`config.mk`:
```
export PLATFORM = ihp-sg13g2
export DESIGN_NAME = ram_access_ctrl
export DESIGN_NICKNAME = d
export VERILOG_FILES = /design/src/rtl/ram_pkg.sv /design/src/rtl/ram_word_reg.sv /design/src/rtl/ram_access_ctrl.sv
export SDC_FILE = /design/constraint.sdc
export NUM_CORES = 1
export LEC_CHECK = 0
export BUFFER_PORTS_ARGS = -buffer_cell sg13g2_buf_4
export CAP_MARGIN = 5
export CORE_MARGIN = 30
export CORE_UTILIZATION = 38
export DETAILED_ROUTE_END_ITERATION = 10
export GPL_TIMING_DRIVEN = 0
export PLACE_DENSITY_LB_ADDON = 0.3
export SLEW_MARGIN = 40
export SYNTH_ARGS = -nofsm -noshare
export SYNTH_HDL_FRONTEND = slang
export SYNTH_SLANG_ARGS = --single-unit
```
`constraint.sdc`:
```
create_clock -name clk_i -period 2.2 [get_ports clk_i]
set_input_delay 0.11 -clock clk_i [delete_from_list [all_inputs] [get_ports clk_i]]
set_output_delay 0.11 -clock clk_i [all_outputs]
set_load 0.05 [all_outputs]
```
`src/rtl/ram_pkg.sv`:
```
// ram_pkg: shared FSM states, sizes and one-hot select codes for the 4x4 RAM controller
package ram_pkg;
   localparam int ADDR_W    = 2;
   localparam int NUM_WORDS = 4;
   localparam logic [NUM_WORDS-1:0] SEL_W0 = 4'b0001;
   localparam logic [NUM_WORDS-1:0] SEL_W1 = 4'b0010;
   localparam logic [NUM_WORDS-1:0] SEL_W2 = 4'b0100;
   localparam logic [NUM_WORDS-1:0] SEL_W3 = 4'b1000;
   typedef enum logic [1:0] {IDLE, DECODE, RESP} state_t;
   function automatic logic [NUM_WORDS-1:0] addr_to_sel(input logic [ADDR_W-1:0] a);
      return SEL_W0 << a;
   endfunction
endpackage

```
`src/rtl/ram_word_reg.sv`:
```
// ram_word_reg: one storage word with async reset to RESET_VAL and a load enable
module ram_word_reg #(
   parameter int DATA_W = 4,
   parameter logic [DATA_W-1:0] RESET_VAL = '0
) (
   input  logic              clk_i,
   input  logic              rst_i,
   input  logic              i_load,
   input  logic [DATA_W-1:0] i_d,
   output logic [DATA_W-1:0] o_q
);
   // word storage, overwritten only when its select loads it
   always_ff @(posedge clk_i or posedge rst_i)
      if (rst_i) o_q <= RESET_VAL;
      else if (i_load) o_q <= i_d;
endmodule

```
`src/rtl/ram_access_ctrl.sv`:
```
// ram_access_ctrl: request/response controller and 4-word array driving an external 2-to-4 decoder; RAM_SEL_CHECK_EN enables select-fault checking
module ram_access_ctrl
   import ram_pkg::*;
#(
   parameter int DATA_W = 4,
   parameter logic [DATA_W-1:0] RESET_VAL = '0
) (
   input  logic                 clk_i,
   input  logic                 rst_i,
   input  logic                 req_valid_i,
   output logic                 req_ready_o,
   input  logic                 req_we_i,
   input  logic [ADDR_W-1:0]    req_addr_i,
   input  logic [DATA_W-1:0]    req_wdata_i,
   output logic                 dec_a_o,
   output logic                 dec_b_o,
   output logic                 dec_en_o,
   input  logic [NUM_WORDS-1:0] sel_i,
   output logic                 rsp_valid_o,
   input  logic                 rsp_ready_i,
   output logic [DATA_W-1:0]    rsp_rdata_o,
   output logic                 rsp_err_o
);
   state_t                r_state, w_next;
   logic                  r_we, r_err, w_fault;
   logic [ADDR_W-1:0]     r_addr;
   logic [DATA_W-1:0]     r_wdata, r_rdata, w_rd_or;
   logic [NUM_WORDS-1:0]  w_load;
   logic [DATA_W-1:0]     w_word [NUM_WORDS];

`ifdef RAM_SEL_CHECK_EN
   assign w_fault = sel_i != addr_to_sel(r_addr);
`else
   assign w_fault = 1'b0;
`endif

   assign w_load      = (r_state == DECODE && r_we && !w_fault) ? sel_i : '0;
   assign dec_a_o     = r_addr[1];
   assign dec_b_o     = r_addr[0];
   assign rsp_rdata_o = r_rdata;
   assign rsp_err_o   = r_err;

   for (genvar k = 0; k < NUM_WORDS; k++) begin : g_word
      ram_word_reg #(.DATA_W(DATA_W), .RESET_VAL(RESET_VAL)) u_word (
         .clk_i (clk_i),
         .rst_i (rst_i),
         .i_load(w_load[k]),
         .i_d   (r_wdata),
         .o_q   (w_word[k])
      );
   end

   // read value is the OR of every selected word
   always_comb begin
      w_rd_or = '0;
      for (int i = 0; i < NUM_WORDS; i++) w_rd_or = w_rd_or | (sel_i[i] ? w_word[i] : '0);
   end

   // next state and handshake/decoder-enable outputs
   always_comb begin
      w_next      = r_state == IDLE   ? (req_valid_i ? DECODE : IDLE) :
                    r_state == DECODE ? RESP :
                    r_state == RESP   ? (rsp_ready_i ? IDLE : RESP) : IDLE;
      req_ready_o = r_state == IDLE;
      dec_en_o    = r_state == DECODE;
      rsp_valid_o = r_state == RESP;
   end

   // state register, request latch and response capture at the end of DECODE
   always_ff @(posedge clk_i or posedge rst_i)
      if (rst_i) begin
         r_state <= IDLE;
         r_we    <= 1'b0;
         r_addr  <= '0;
         r_wdata <= '0;
         r_rdata <= RESET_VAL;
         r_err   <= 1'b0;
      end else begin
         r_state <= w_next;
         if (r_state == IDLE && req_valid_i) begin
            r_we    <= req_we_i;
            r_addr  <= req_addr_i;
            r_wdata <= req_wdata_i;
         end
         if (r_state == DECODE) begin
            r_rdata <= (r_we || w_fault) ? '0 : w_rd_or;
            r_err   <= w_fault;
         end
      end
endmodule

```
`ihp-sg13g2_excerpts/config.mk`:
```
# Some lines of ihp-sg13g2/config.mk
# A value set with ?= is a default, which the design's own settings replace.
export DONT_USE_CELLS += \
sg13g2_lgcp_1 \
sg13g2_sighold \
sg13g2_slgcp_1 \
sg13g2_dfrbp_2
export MIN_ROUTING_LAYER    ?= Metal2
export MAX_ROUTING_LAYER    ?= Metal5
```
`ihp-sg13g2_excerpts/tech.lef`:
```
# Some lines of ihp-sg13g2/lef/sg13g2_tech.lef
LAYER Metal1
  TYPE ROUTING ;
  DIRECTION HORIZONTAL ;
  PITCH 0.42 ;
  WIDTH 0.16 ;
END Metal1
LAYER Metal2
  TYPE ROUTING ;
  DIRECTION VERTICAL ;
  PITCH 0.48 ;
  WIDTH 0.20 ;
END Metal2
LAYER Metal3
  TYPE ROUTING ;
  DIRECTION HORIZONTAL ;
  PITCH 0.42 ;
  WIDTH 0.20 ;
END Metal3
LAYER Metal4
  TYPE ROUTING ;
  DIRECTION VERTICAL ;
  PITCH 0.48 ;
  WIDTH 0.20 ;
END Metal4
LAYER Metal5
  TYPE ROUTING ;
  DIRECTION HORIZONTAL ;
  PITCH 0.42 ;
  WIDTH 0.20 ;
END Metal5
# Some lines of ihp-sg13g2/lef/sg13g2_stdcell.lef
SITE CoreSite
  CLASS CORE ;
  SIZE 0.48 BY 3.78 ;
END CoreSite
```
`ihp-sg13g2_excerpts/setRC.tcl`:
```
# Some lines of ihp-sg13g2/setRC.tcl
# kohm/um and pF/um, for estimates until the routed wires are extracted.
set_layer_rc -layer Metal2 -resistance 2.53519E-03 -capacitance 1.69121E-04
set_layer_rc -layer Metal3 -resistance 1.54329E-03 -capacitance 1.82832E-04
set_layer_rc -layer Metal4 -resistance 6.31424E-04 -capacitance 1.66454E-04
set_layer_rc -layer Metal5 -resistance 6.84051E-04 -capacitance 8.57431E-05
set_wire_rc -signal -resistance 2.07259E-03 -capacitance 1.73072E-04
set_wire_rc -clock -resistance 2.48603E-03 -capacitance 1.44812E-04
```
`ihp-sg13g2_excerpts/cells.lib`:
```
/* Excerpt of the cell library that the flow read, with its values unchanged. It holds, for a
   selection of cell families, the type with the most total area after synthesis of the first run.
   Some cells of the worst setup path after layout of the first run are included. Some of that
   path's arcs have their delay table, with only the index points near the path's slews and loads.
   Where several tables fit an arc's edges, the slowest sets its delay; tables that set no delay on
   this path are left out. Everything else is left out. */
/* ihp-sg13g2/lib/sg13g2_stdcell_typ_1p20V_25C.lib */
library (sg13g2_stdcell_typ_1p20V_25C) {
  delay_model : table_lookup;
  capacitive_load_unit (1,pf);
  leakage_power_unit : "1pW";
  time_unit : "1ns";
  voltage_unit : "1V";
  nom_temperature : 25;
  nom_voltage : 1.2;
  operating_conditions (sg13g2_stdcell_typ_1p20V_25C) {
    process : 1;
    temperature : 25;
    voltage : 1.2;
  }
  lu_table_template (TIMING_DELAY_7x7ds1) {
    variable_1 : input_net_transition;
    variable_2 : total_output_net_capacitance;
  }
  cell (sg13g2_a22oi_1) {
    area : 10.8486;
    cell_leakage_power : 138.865;
    pin (Y) {
      direction : "output";
      function : "!((A1*A2)+(B1*B2))";
    }
    pin (A1) {
      direction : "input";
      capacitance : 0.00310361;
    }
    pin (A2) {
      direction : "input";
      capacitance : 0.00309569;
    }
    pin (B1) {
      direction : "input";
      capacitance : 0.00303787;
    }
    pin (B2) {
      direction : "input";
      capacitance : 0.00301539;
    }
  }
  cell (sg13g2_and3_1) {
    area : 12.7008;
    pin (X) {
      direction : "output";
      function : "(A*B*C)";
      timing () {
        related_pin : "C";
        timing_sense : positive_unate;
        timing_type : combinational;
        cell_rise (TIMING_DELAY_7x7ds1) {
          index_1 ("0.174, 0.3294, 0.6408");
          index_2 ("0.001, 0.0234, 0.039");
          values ( \
            "0.152779, 0.230248, 0.274508", \
            "0.18448, 0.264937, 0.309197", \
            "0.230182, 0.31692, 0.361601" \
          );
        }
      }
    }
    pin (A) {
      direction : "input";
      capacitance : 0.00253572;
    }
    pin (B) {
      direction : "input";
      capacitance : 0.00251441;
    }
    pin (C) {
      direction : "input";
      capacitance : 0.00252248;
    }
  }
  cell (sg13g2_buf_1) {
    area : 7.2576;
    pin (X) {
      direction : "output";
      function : "A";
      timing () {
        related_pin : "A";
        timing_sense : positive_unate;
        timing_type : combinational;
        cell_rise (TIMING_DELAY_7x7ds1) {
          index_1 ("0.0186, 0.0966");
          index_2 ("0.039, 0.0648");
          values ( \
            "0.158891, 0.230819", \
            "0.192875, 0.26469" \
          );
        }
      }
    }
    pin (A) {
      direction : "input";
      capacitance : 0.00226339;
    }
  }
  cell (sg13g2_dfrbpq_1) {
    area : 48.9888;
    cell_leakage_power : 510.516;
    pin (Q) {
      direction : "output";
      function : "IQ";
      timing () {
        related_pin : "CLK";
        timing_sense : non_unate;
        timing_type : rising_edge;
        cell_rise (TIMING_DELAY_7x7ds1) {
          index_1 ("0.0186, 0.0966, 0.174");
          index_2 ("0.001, 0.0234, 0.039");
          values ( \
            "0.156312, 0.221556, 0.264872", \
            "0.193883, 0.259702, 0.303134", \
            "0.219552, 0.28525, 0.328671" \
          );
        }
      }
    }
    pin (CLK) {
      direction : "input";
      capacitance : 0.00276968;
    }
    pin (D) {
      direction : "input";
      capacitance : 0.00141962;
    }
    pin (RESET_B) {
      direction : "input";
      capacitance : 0.00508666;
    }
    ff (IQ,IQN) {
      clear : "RESET_B'";
      clocked_on : "CLK";
      next_state : "D";
    }
  }
  cell (sg13g2_mux2_1) {
    area : 18.144;
    cell_leakage_power : 246.339;
    pin (X) {
      direction : "output";
      function : "(!S*A0)+(S*A1)";
      timing () {
        related_pin : "S";
        timing_sense : negative_unate;
        timing_type : combinational;
        when : "(A0 * !A1)";
        cell_fall (TIMING_DELAY_7x7ds1) {
          index_1 ("0.0186, 0.0966, 0.174");
          index_2 ("0.001, 0.0234");
          values ( \
            "0.138607, 0.204684", \
            "0.171992, 0.237997", \
            "0.193266, 0.259153" \
          );
        }
      }
    }
    pin (A0) {
      direction : "input";
      capacitance : 0.00278055;
    }
    pin (A1) {
      direction : "input";
      capacitance : 0.00288461;
    }
    pin (S) {
      direction : "input";
      capacitance : 0.00505031;
    }
  }
  cell (sg13g2_nor2b_2) {
    area : 12.7008;
    pin (Y) {
      direction : "output";
      function : "!(A+!B_N)";
      timing () {
        related_pin : "B_N";
        timing_sense : positive_unate;
        timing_type : combinational;
        cell_rise (TIMING_DELAY_7x7ds1) {
          index_1 ("0.0186, 0.0966");
          index_2 ("0.001, 0.0468, 0.078");
          values ( \
            "0.0785573, 0.213982, 0.30378", \
            "0.116584, 0.252127, 0.34221" \
          );
        }
      }
    }
    pin (A) {
      direction : "input";
      capacitance : 0.00567165;
    }
    pin (B_N) {
      direction : "input";
      capacitance : 0.00268047;
    }
  }
}
```
# After elaboration in Yosys (flattened, before gate mapping)
# Cells that the tools add are included.
# classes
n_eq_ne,2
n_mux,11
bitwise_logic,3
n_reduce_logical,3
# op_table
cell,n
2-to-1 mux 4 bit,6
bitwise OR 4 bit,3
2-to-1 mux 2 bit,4
"== test 2 x 1 -> 1 bit, second input constant",1
"== test 2 bit, second input constant",1
logical AND 1 bit,2
logical NOT 2 bit,1
2-to-1 mux 1 bit,1
# word_totals
ff_bits,29
input_bits,15
output_inout_bits,10
word_cells,28

# Longest topological paths before layout
# Gate-level depths: netlist of the first run.
# depth
word_depth,5
depth_mapped,5

# By module
# From an unflattened synthesis of the first run, not the netlist that was laid out.
# unflattened
cells_unflattened,87
hier_area_um2,2196.9
# by_module_without_submodules
mod,instances,cells_each,area_per_inst_um2,seq_area_each_um2
ram_access_ctrl,1,51,1101.0,636.9
ram_word_reg,4,9,274.0,196.0

# Least setup slack after synthesis of the first run
# Ideal clock, no wire load.
# synth_timing
path_type,register to register
start,register r_state[1]
end,register r_addr[0]
setup_ns,0.121
arrival_ns,0.963
required_ns,2.079
slack_ns,1.116
stages_incl_launch_ff,4
synth_period_minus_slack_ns,1.084
path_cell_list,dfrbpq_1 -> nor2_1 -> nand2_2 -> mux2_1
# synth_between
elab_chain_len,2
# synth_rtl
element,line_no,text
start: declaration,ram_access_ctrl.sv:24,"state_t r_state, w_next;"
start signal: assignment,ram_access_ctrl.sv:79,r_state <= w_next;
logical NOT 2 bit,-,
named net req_ready_o,ram_access_ctrl.sv:11,"output logic req_ready_o,"
logical AND 1 bit,ram_access_ctrl.sv:80,if (r_state == IDLE && req_valid_i) begin
end signal: assignment,ram_access_ctrl.sv:82,r_addr <= req_addr_i;
end: declaration,ram_access_ctrl.sv:26,logic [ADDR_W-1:0] r_addr;
# The timed path passes the listed nets, and every way through them passes these cells.
# A chain may end at the register's enable or synchronous reset.

# Worst setup path after layout of the first run
# layout_timing
start,register r_state[0]
end,register g_word[1].u_word.o_q[2]
# layout_between
elab_chain_len,3
# layout_rtl
element,line_no,text
== test 2 x 1 -> 1 bit,ram_access_ctrl.sv:37,assign w_load = (r_state == DECODE && r_we && !w_fault) ? sel_i : '0;
logical AND 1 bit,ram_access_ctrl.sv:37,
2-to-1 mux 4 bit,ram_access_ctrl.sv:37,
end signal: assignment,ram_word_reg.sv:15,else if (i_load) o_q <= i_d;
end: declaration,ram_word_reg.sv:10,output logic [DATA_W-1:0] o_q
# Every way passes these cells.

# Use of the excerpt's cells after synthesis of the first run
# synth_cells_by_type
lib_cell,n,total_area_um2
dfrbpq_1,29,1420.7
mux2_1,23,417.3
a22oi_1,8,86.8
and3_1,4,50.8
nor2b_2,1,12.7
buf_1,1,7.3
other types (10),21,261.3
all cells,87,2256.8

# Slew, load and delay along the final worst setup path of the first run
# Extracted parasitics: loads include the wires, and delays are computed at the effective capacitance, not at the whole load.
# layout_path_start
path_type,register to register
launch_clk_at_ns,0.2076
# layout_path_arcs
lib_cell,pins,edges,wire_delay_in_ns,input_transition_ns,fanout,load_cap_pF,cell_delay_ns
dfrbpq_1,CLK -> Q,rise -> rise,0.0000,0.0344,3,0.0114,0.1942
nor2b_2,B_N -> Y,rise -> rise,0.0001,0.0554,1,0.0094,0.1212
buf_8,A -> X,rise -> rise,0.0001,0.0596,3,0.0131,0.0805
buf_1,A -> X,rise -> rise,0.0000,0.0219,8,0.0451,0.1766
and3_1,C -> X,rise -> rise,0.0014,0.1886,1,0.0053,0.1707
buf_4,A -> X,rise -> rise,0.0001,0.0432,4,0.0303,0.1080
mux2_1,S -> X,rise -> fall,0.0003,0.0461,1,0.0034,0.1574
# layout_capture
arrival_ns,1.2182
required_ns,2.2940
slack_ns,1.0758

==> summary.txt, run 1 <==
Timing
  – Setup TNS after final layout: 0 ps
  – Unrepaired setup endpoints after global routing: false
  – Final setup fails: 0
  – Slew HR: 90.6%
  – Slew Viols, Final: 0
  – Slew @ Worst Pin: 237 ps
  – Max-fanout violation count: 0
  – Clk_skew: 4.62 ps
  – Post-route minimum period: 1120 ps
  – Period utilisation layout: 51.1%
  – F_max: 0.890 GHz
  – Final setup margin: 1080 ps
  – Fin. Hold Viols: 0

Route
  – Wire per inst: 31.3 um
  – First DRT Iteration DRCs: 25
  – DRC: 0
  – Vias/cell: 5.95
  – Vias: 768
  – Antenna viol nets, final: 0
  – DRT Wirelength: 4030 um
  – DR pass1 iterations: 4

Die
  – IO Pins: 25
  – Initial Utilization: 38.9%
  – Chip width: 137 um
  – Die Ht: 137 um
  – Die area: 0.0188 mm^2
  – Tapcell Cnt: 0
  – Std cell rows: 20
  – CORE AREA: 0.00581 mm^2

Global route
  – Initial antenna violation count: 0
  – Total GRT Usage: 3.07%
  – Largest net degree at the start of global routing: 9
  – Vias in the first global route: 887
  – First-pass GRT wire length: 6140 um
  – GRT overflow: 0

Logic synthesis
  – Top-count cell post-synth: dfrbpq_1
  – Mean Syn Cell Area: 25.9 um^2
  – Post-synthesis cell area: 0.00226 mm^2
  – Sequential share of the synthesized area: 63.0%
  – Yosys cell types: 16
  – Post-synth top area cell: dfrbpq_1
  – Synth warnings: 1
  – Synth area leaders: dfrbpq_1, mux2_1, a22oi_1
  – Predominant post-synthesis flop cell: dfrbpq_1
  – Top cell type's share of synthesized area: 63.0%
  – Synth Register Bits: 29
  – Synth top cells by count: dfrbpq_1, mux2_1, a22oi_1
  – Syn Nets: 102
  – Cells after synthesis: 87

Pwr
  – VDD IR-drop max: 3160 uV
  – Tot Pwr: 2.00 mW
  – LEAKAGE: 208 nW
  – PD cells: 717 mW/mm^2

Final layout
  – Final core utilization: 48.0%
  – Share of layout cells above drive strength 1: 33.3%
  – Fillers: 330
  – Design area: 0.00279 mm^2
  – Layout area overhead: 23.6%
  – Layout Nets: 143
  – Antenna diodes: 0
  – Register area: 0.00142 mm^2
  – Multi-input logic area: 724 um^2

Run status
  – Outcome: finished clean

Clocking
  – Clock Latency Late Sink: 210 ps
  – Hold-fix buffers, CTS: 0
  – Post-CTS resize count: 0
  – CTS tree: done
  – Post-CTS Setup Bufs: 0
  – Root buffer cell: buf_4
  – TritonCTS Buffers: 9
  – CTS Buffer Depth: 2
  – H-tree depth: 3
  – Sink Count: 29
  – Worst-path clk slew: 40 ps

Critical path
  – Setup CP Type: reg -> reg
  – Peak fanout along the critical path: 8
  – Critical Path Source Type: flip-flop
  – Setup crit end kind: flip-flop
  – Critical path buffers and inverters: 3
  – Cells along the critical path: nor2b_2 > buf_8 > buf_1 > and3_1 > buf_4 > mux2_1
  – CP peak stage delay: 190 ps
  – Cell family with most CP delay: buffers and inverters
  – Critical Path RT: 2290 ps
  – Critical Path AT: 1220 ps
  – CP max-delay cell: dfrbpq_1

Placement
  – Placed inst area: 0.00264 mm^2
  – Placer Congestion: 0.485
  – Port bufs: 23
  – Dpl hpwl: 3200 um
  – Post-place setup slack: 1080 ps

Job
  – Max-cap violations: 0

Min path
  – Worst Hold Class: in -> reg
worst paths after layout:
path,from,end,slack [ps],cells past startpoint
setup / recovery,r_state[0],g_word[1].u_word.o_q[2],1080,6
hold / removal,req_wdata_i[3],r_wdata[3],80,2
setup reg to reg,r_state[0],g_word[1].u_word.o_q[2],1080,6
hold reg to reg,g_word[3].u_word.o_q[3],g_word[3].u_word.o_q[3],320,1
max in group asynchronous,rst_i,r_addr[1],1420,5
min in group asynchronous,rst_i,rsp_rdata_o[2],240,3
kinds of logic (layout without fill, tap and decap cells):
group | count (synthesis) | after routing | synth area share (%)
AOI/OAI and AO/OA | 13 | 13 | 6.02
buffers and inverters | 9 | 51 | 4.66
other | 1 | 1 | 0.322
muxes | 27 | 27 | 22.0
DFF | 29 | 29 | 63.0
and+or+nand+nor | 8 | 8 | 4.02
worst reg2reg max path: cells and delay by family (launching register included):
kind | cells | stage delay (ps)
multiplexers | 1 | 160
AND/OR/NAND/NOR | 2 | 290
buffers and inverters | 3 | 370
flip-flops | 1 | 190
placed cells by master (no fill, tap or decap):
cell type	instances
a21oi_1	4
a21o_1	1
nor2_1	1
inv_1	6
and3_1	4
mux2_2	4
dfrbpq_1	29
buf_8	1
nor2b_1	1
nand2_2	1
nor2b_2	1
mux2_1	23
tielo	1
a22oi_1	8
buf_4	36
buf_1	8
routing by layer:
| layer | GRT usage, % | up-vias | routed length, um | part of all wire, % |
|---|---|---|---|---|
| Metal4 | 0 | 0 | 49 | 1.2 |
| Metal3 | 4.39 | 14 | 1600 | 40 |
| Metal5 | 0 | - | 0 | 0 |
| Metal1 | - | 415 | - | - |
| Metal2 | 8.34 | 339 | 2390 | 59 |
report_power, final:
part / total, mW / internal [mW] / switching [mW]
Sequential: 1.16 / 1.06 / 0.106
Clock: 0.278 / 0.153 / 0.125
Combinational: 0.557 / 0.300 / 0.257
area by class of cell:
class | count | area share, %
Tie cell | 1 | 0.260
Clock buffer | 9 | 4.68
Inverter | 3 | 0.586
Timing Repair Buffer | 30 | 13.8
Sequential cell | 29 | 50.9
Buffer | 6 | 3.19
Multi-Input combinational cell | 48 | 26.0
Clock inverter | 3 | 0.586
flip-flops by register name, summed over array words and instances, names as in the netlist:
signal,flops
r_addr,2
r_state,2
r_wdata,4
rsp_rdata_o,4
g_word.u_word.o_q,16
r_we,1
through the flow:
stage | instances | hold WS (ps)
5_1_grt | 129 | 73.4
3_5_place_dp | 117 | 305
6_report | 129 | 85.0
4_1_cts | 129 | 81.6
3_3_place_gp | 110 | 305
2_1_floorplan | 87 | 241
(Power assumes the default switching activity.)
==> inputs of run 2 (changes only) <==
==> constraint.sdc (replaced) <==
create_clock -name clk_i -period 1.1 [get_ports clk_i]
set_input_delay 0.055 -clock clk_i [delete_from_list [all_inputs] [get_ports clk_i]]
set_output_delay 0.055 -clock clk_i [all_outputs]
set_load 0.05 [all_outputs]
==> run 2 against run 1 <==
  * Non-clock buffer count unchanged
  * Die area unchanged
  * Flip-flop and latch count stayed put
  * Hold slack lost 55 ps
  * Highest routed layer unchanged
==> summary.txt, run 2 (synthesized netlist as in run 1, its figures left out) <==
Critical path
  – Critical Path RT: 1190 ps (was 2290 ps)
  – Setup CP Type: reg -> reg (unchanged)
  – CP peak stage delay: 190 ps (about the same)
  – CP max-delay cell: dfrbpq_1 (unchanged)
  – Critical Path AT: 1110 ps (was 1220 ps)
  – R2R cell count: 6 (unchanged)
  – Setup crit end kind: flip-flop (unchanged)
  – CP dominant cell by count: buf_4
  – Critical Path Source Type: flip-flop (unchanged)
  – Peak fanout along the critical path: 8 (unchanged)
  – Setup crit start: r_state[0] (unchanged)
  – Cells along the critical path: nor2b_2 > buf_8 > buf_4 > and3_1 > buf_4 > mux2_1 (was nor2b_2 > buf_8 > buf_1 > and3_1 > buf_4 > mux2_1)
  – Worst r2r src: r_state[0] (unchanged)

Final layout
  – Top reg by flops: g_word.u_word.o_q (unchanged)
  – Final core utilization: 48.2% (was 48.0%)
  – Most frequent cells in the layout: buf_4, dfrbpq_1, mux2_1 (unchanged)
  – Layout Nets: 143 (unchanged)
  – Final non-filler cell total: 129 (unchanged)
  – Largest register FFs: 16 (unchanged)
  – Most common cell after layout, fill and taps aside: buf_4 (unchanged)
  – Share of layout cells above drive strength 1: 34.1% (was 33.3%)
  – Antenna diodes: 0 (unchanged)
  – Layout area overhead: 23.9% (was 23.6%)

Timing
  – Slew Viols, Final: 0 (unchanged)
  – Unrepaired setup endpoints after global routing: false (unchanged)
  – Final setup margin: 81.0 ps (was 1080 ps)
  – Slew @ Worst Pin: 237 ps (unchanged)
  – Post-route minimum period: 1020 ps (was 1120 ps)
  – F_max: 0.981 GHz (was 0.890 GHz)
  – Period utilisation layout: 92.6% (was 51.1%)
  – Max-fanout violation count: 0 (unchanged)
  – Final setup fails: 0 (unchanged)
  – Setup TNS after final layout: 0 ps (unchanged)
  – Clk_skew: 4.62 ps (unchanged)
  – Fin. Hold Viols: 0 (unchanged)
  – Slew HR: 90.6% (unchanged)

Route
  – Wire per inst: 31.3 um (about the same)
  – Vias: 771 (was 768)
  – Antenna viol nets, final: 0 (unchanged)
  – DR pass1 iterations: 4 (unchanged)
  – First DRT Iteration DRCs: 25 (unchanged)
  – DRT Wirelength: 4040 um (was 4030 um)
  – Vias/cell: 5.98 (was 5.95)
  – DRC: 0 (unchanged)

Pwr
  – Comb power frac: 28.0% (was 27.9%)
  – Int Power: 3.03 mW (was 1.51 mW)
  – Sequential Power Share: 58.1% (was 58.2%)
  – Tot Pwr: 4.01 mW (was 2.00 mW)
  – PD cells: 1430 mW/mm^2 (was 717 mW/mm^2)
  – Fraction of power spent switching nets: 24.3% (was 24.4%)
  – LEAKAGE: 207 nW (was 208 nW)
  – Clock network power share: 13.9% (about the same)
  – VDD IR-drop max: 6320 uV (was 3160 uV)
  – Sw Pwr: 0.975 mW (was 0.487 mW)

Global route
  – First-pass GRT wire length: 6140 um (unchanged)
  – Vias in the first global route: 887 (unchanged)
  – GRT overflow: 0 (unchanged)
  – Initial antenna violation count: 0 (unchanged)
  – Total GRT Usage: 3.07% (unchanged)
  – Largest net degree at the start of global routing: 9 (unchanged)

Die
  – Tapcell Cnt: 0 (unchanged)
  – Die Ht: 137 um (unchanged)
  – IO Pins: 25 (unchanged)
  – Die area: 0.0188 mm^2 (unchanged)
  – Chip width: 137 um (unchanged)
  – CORE AREA: 0.00581 mm^2 (unchanged)
  – Std cell rows: 20 (unchanged)
  – Initial Utilization: 38.9% (unchanged)

Min path
  – Hold Crit Start: req_wdata_i[3] (unchanged)
  – Worst Hold Class: in -> reg (unchanged)
  – Hold Crit Depth: 2 (unchanged)

Job
  – Max-cap violations: 0 (unchanged)

Clocking
  – H-tree depth: 3 (unchanged)
  – Clock Latency Late Sink: 210 ps (about the same)
  – Root buffer cell: buf_4 (unchanged)
  – TritonCTS Buffers: 9 (unchanged)
  – Worst-path clk slew: 40 ps (about the same)
  – CTS Buffer Depth: 2 (unchanged)
  – Sink Count: 29 (unchanged)
  – Hold-fix buffers, CTS: 0 (unchanged)
  – CTS tree: done (unchanged)

Placement
  – Port bufs: 23 (unchanged)
  – Placer Congestion: 0.485 (unchanged)
  – Placed insts: 117 (unchanged)
  – Dpl hpwl: 3200 um (unchanged)
  – Post-place setup slack: -24.1 ps (was 1080 ps)

Run status
  – Outcome: finished clean (unchanged)
-- run 2: changes by cell type in the layout (fill, tap and decap cells not counted) --
cell	previous run	this run
buf_1	8	7
buf_4	36	37
-- run 2: worst max-delay path: cells and delay by family (launching register included) --
family | cells | cell delay (ps)
muxes | 1 | 160
and+or+nand+nor | 2 | 250
buffers and inverters | 3 | 300
DFF | 1 | 190
-- run 2: layout make-up --
class                      instances  area, um^2
clock inverter                     3        16.3
timing repair buffer              30         392
fill                             329        3010
sequential                        29        1420
multi-input combinational         48         724
buffer                             6        88.9
clock buffer                       9         131
inverter                           3        16.3
tie                                1        7.26
-- run 2: stage by stage --
stage	instance area, um^2	hold WS [ps]
floorplan	2260	186
global placement	2590	250
detailed placement	2640	250
CTS	2790	26.6
global route	2800	18.4
finish	2800	30.0
-- run 2: path summary, 6_finish.rpt --
path | end | slack (ps)
min in group asynchronous | rsp_rdata_o[2] | 180
max in group asynchronous | r_addr[1] | 380
hold / removal | r_wdata[3] | 30
setup / recovery | g_word[1].u_word.o_q[2] | 80
setup reg to reg | g_word[1].u_word.o_q[2] | 80
hold reg to reg | g_word[3].u_word.o_q[3] | 320
-- run 2: power by group through the flow --
stage	combinational, mW	sequential, mW	clock [mW]
detailed placement	1.13	2.35	0
global placement	1.07	2.35	0
CTS	1.14	2.34	0.564
finish	1.12	2.33	0.556
global route	1.21	2.37	0.608
floorplan	0.651	2.43	0
-- run 2: routing by layer --
layer   wire (um)  GRT usage [%]  vias to the layer above
Metal5          0              0                        -
Metal4         49              0                        0
Metal3       1600           4.39                       14
Metal2       2390           8.34                      342
Metal1          -              -                      415
-- run 2: repair_timing --
action,in CTS,in global routing
setup buffers,0,0
setup endpoints to repair,12,8
gates resized for setup,1,1
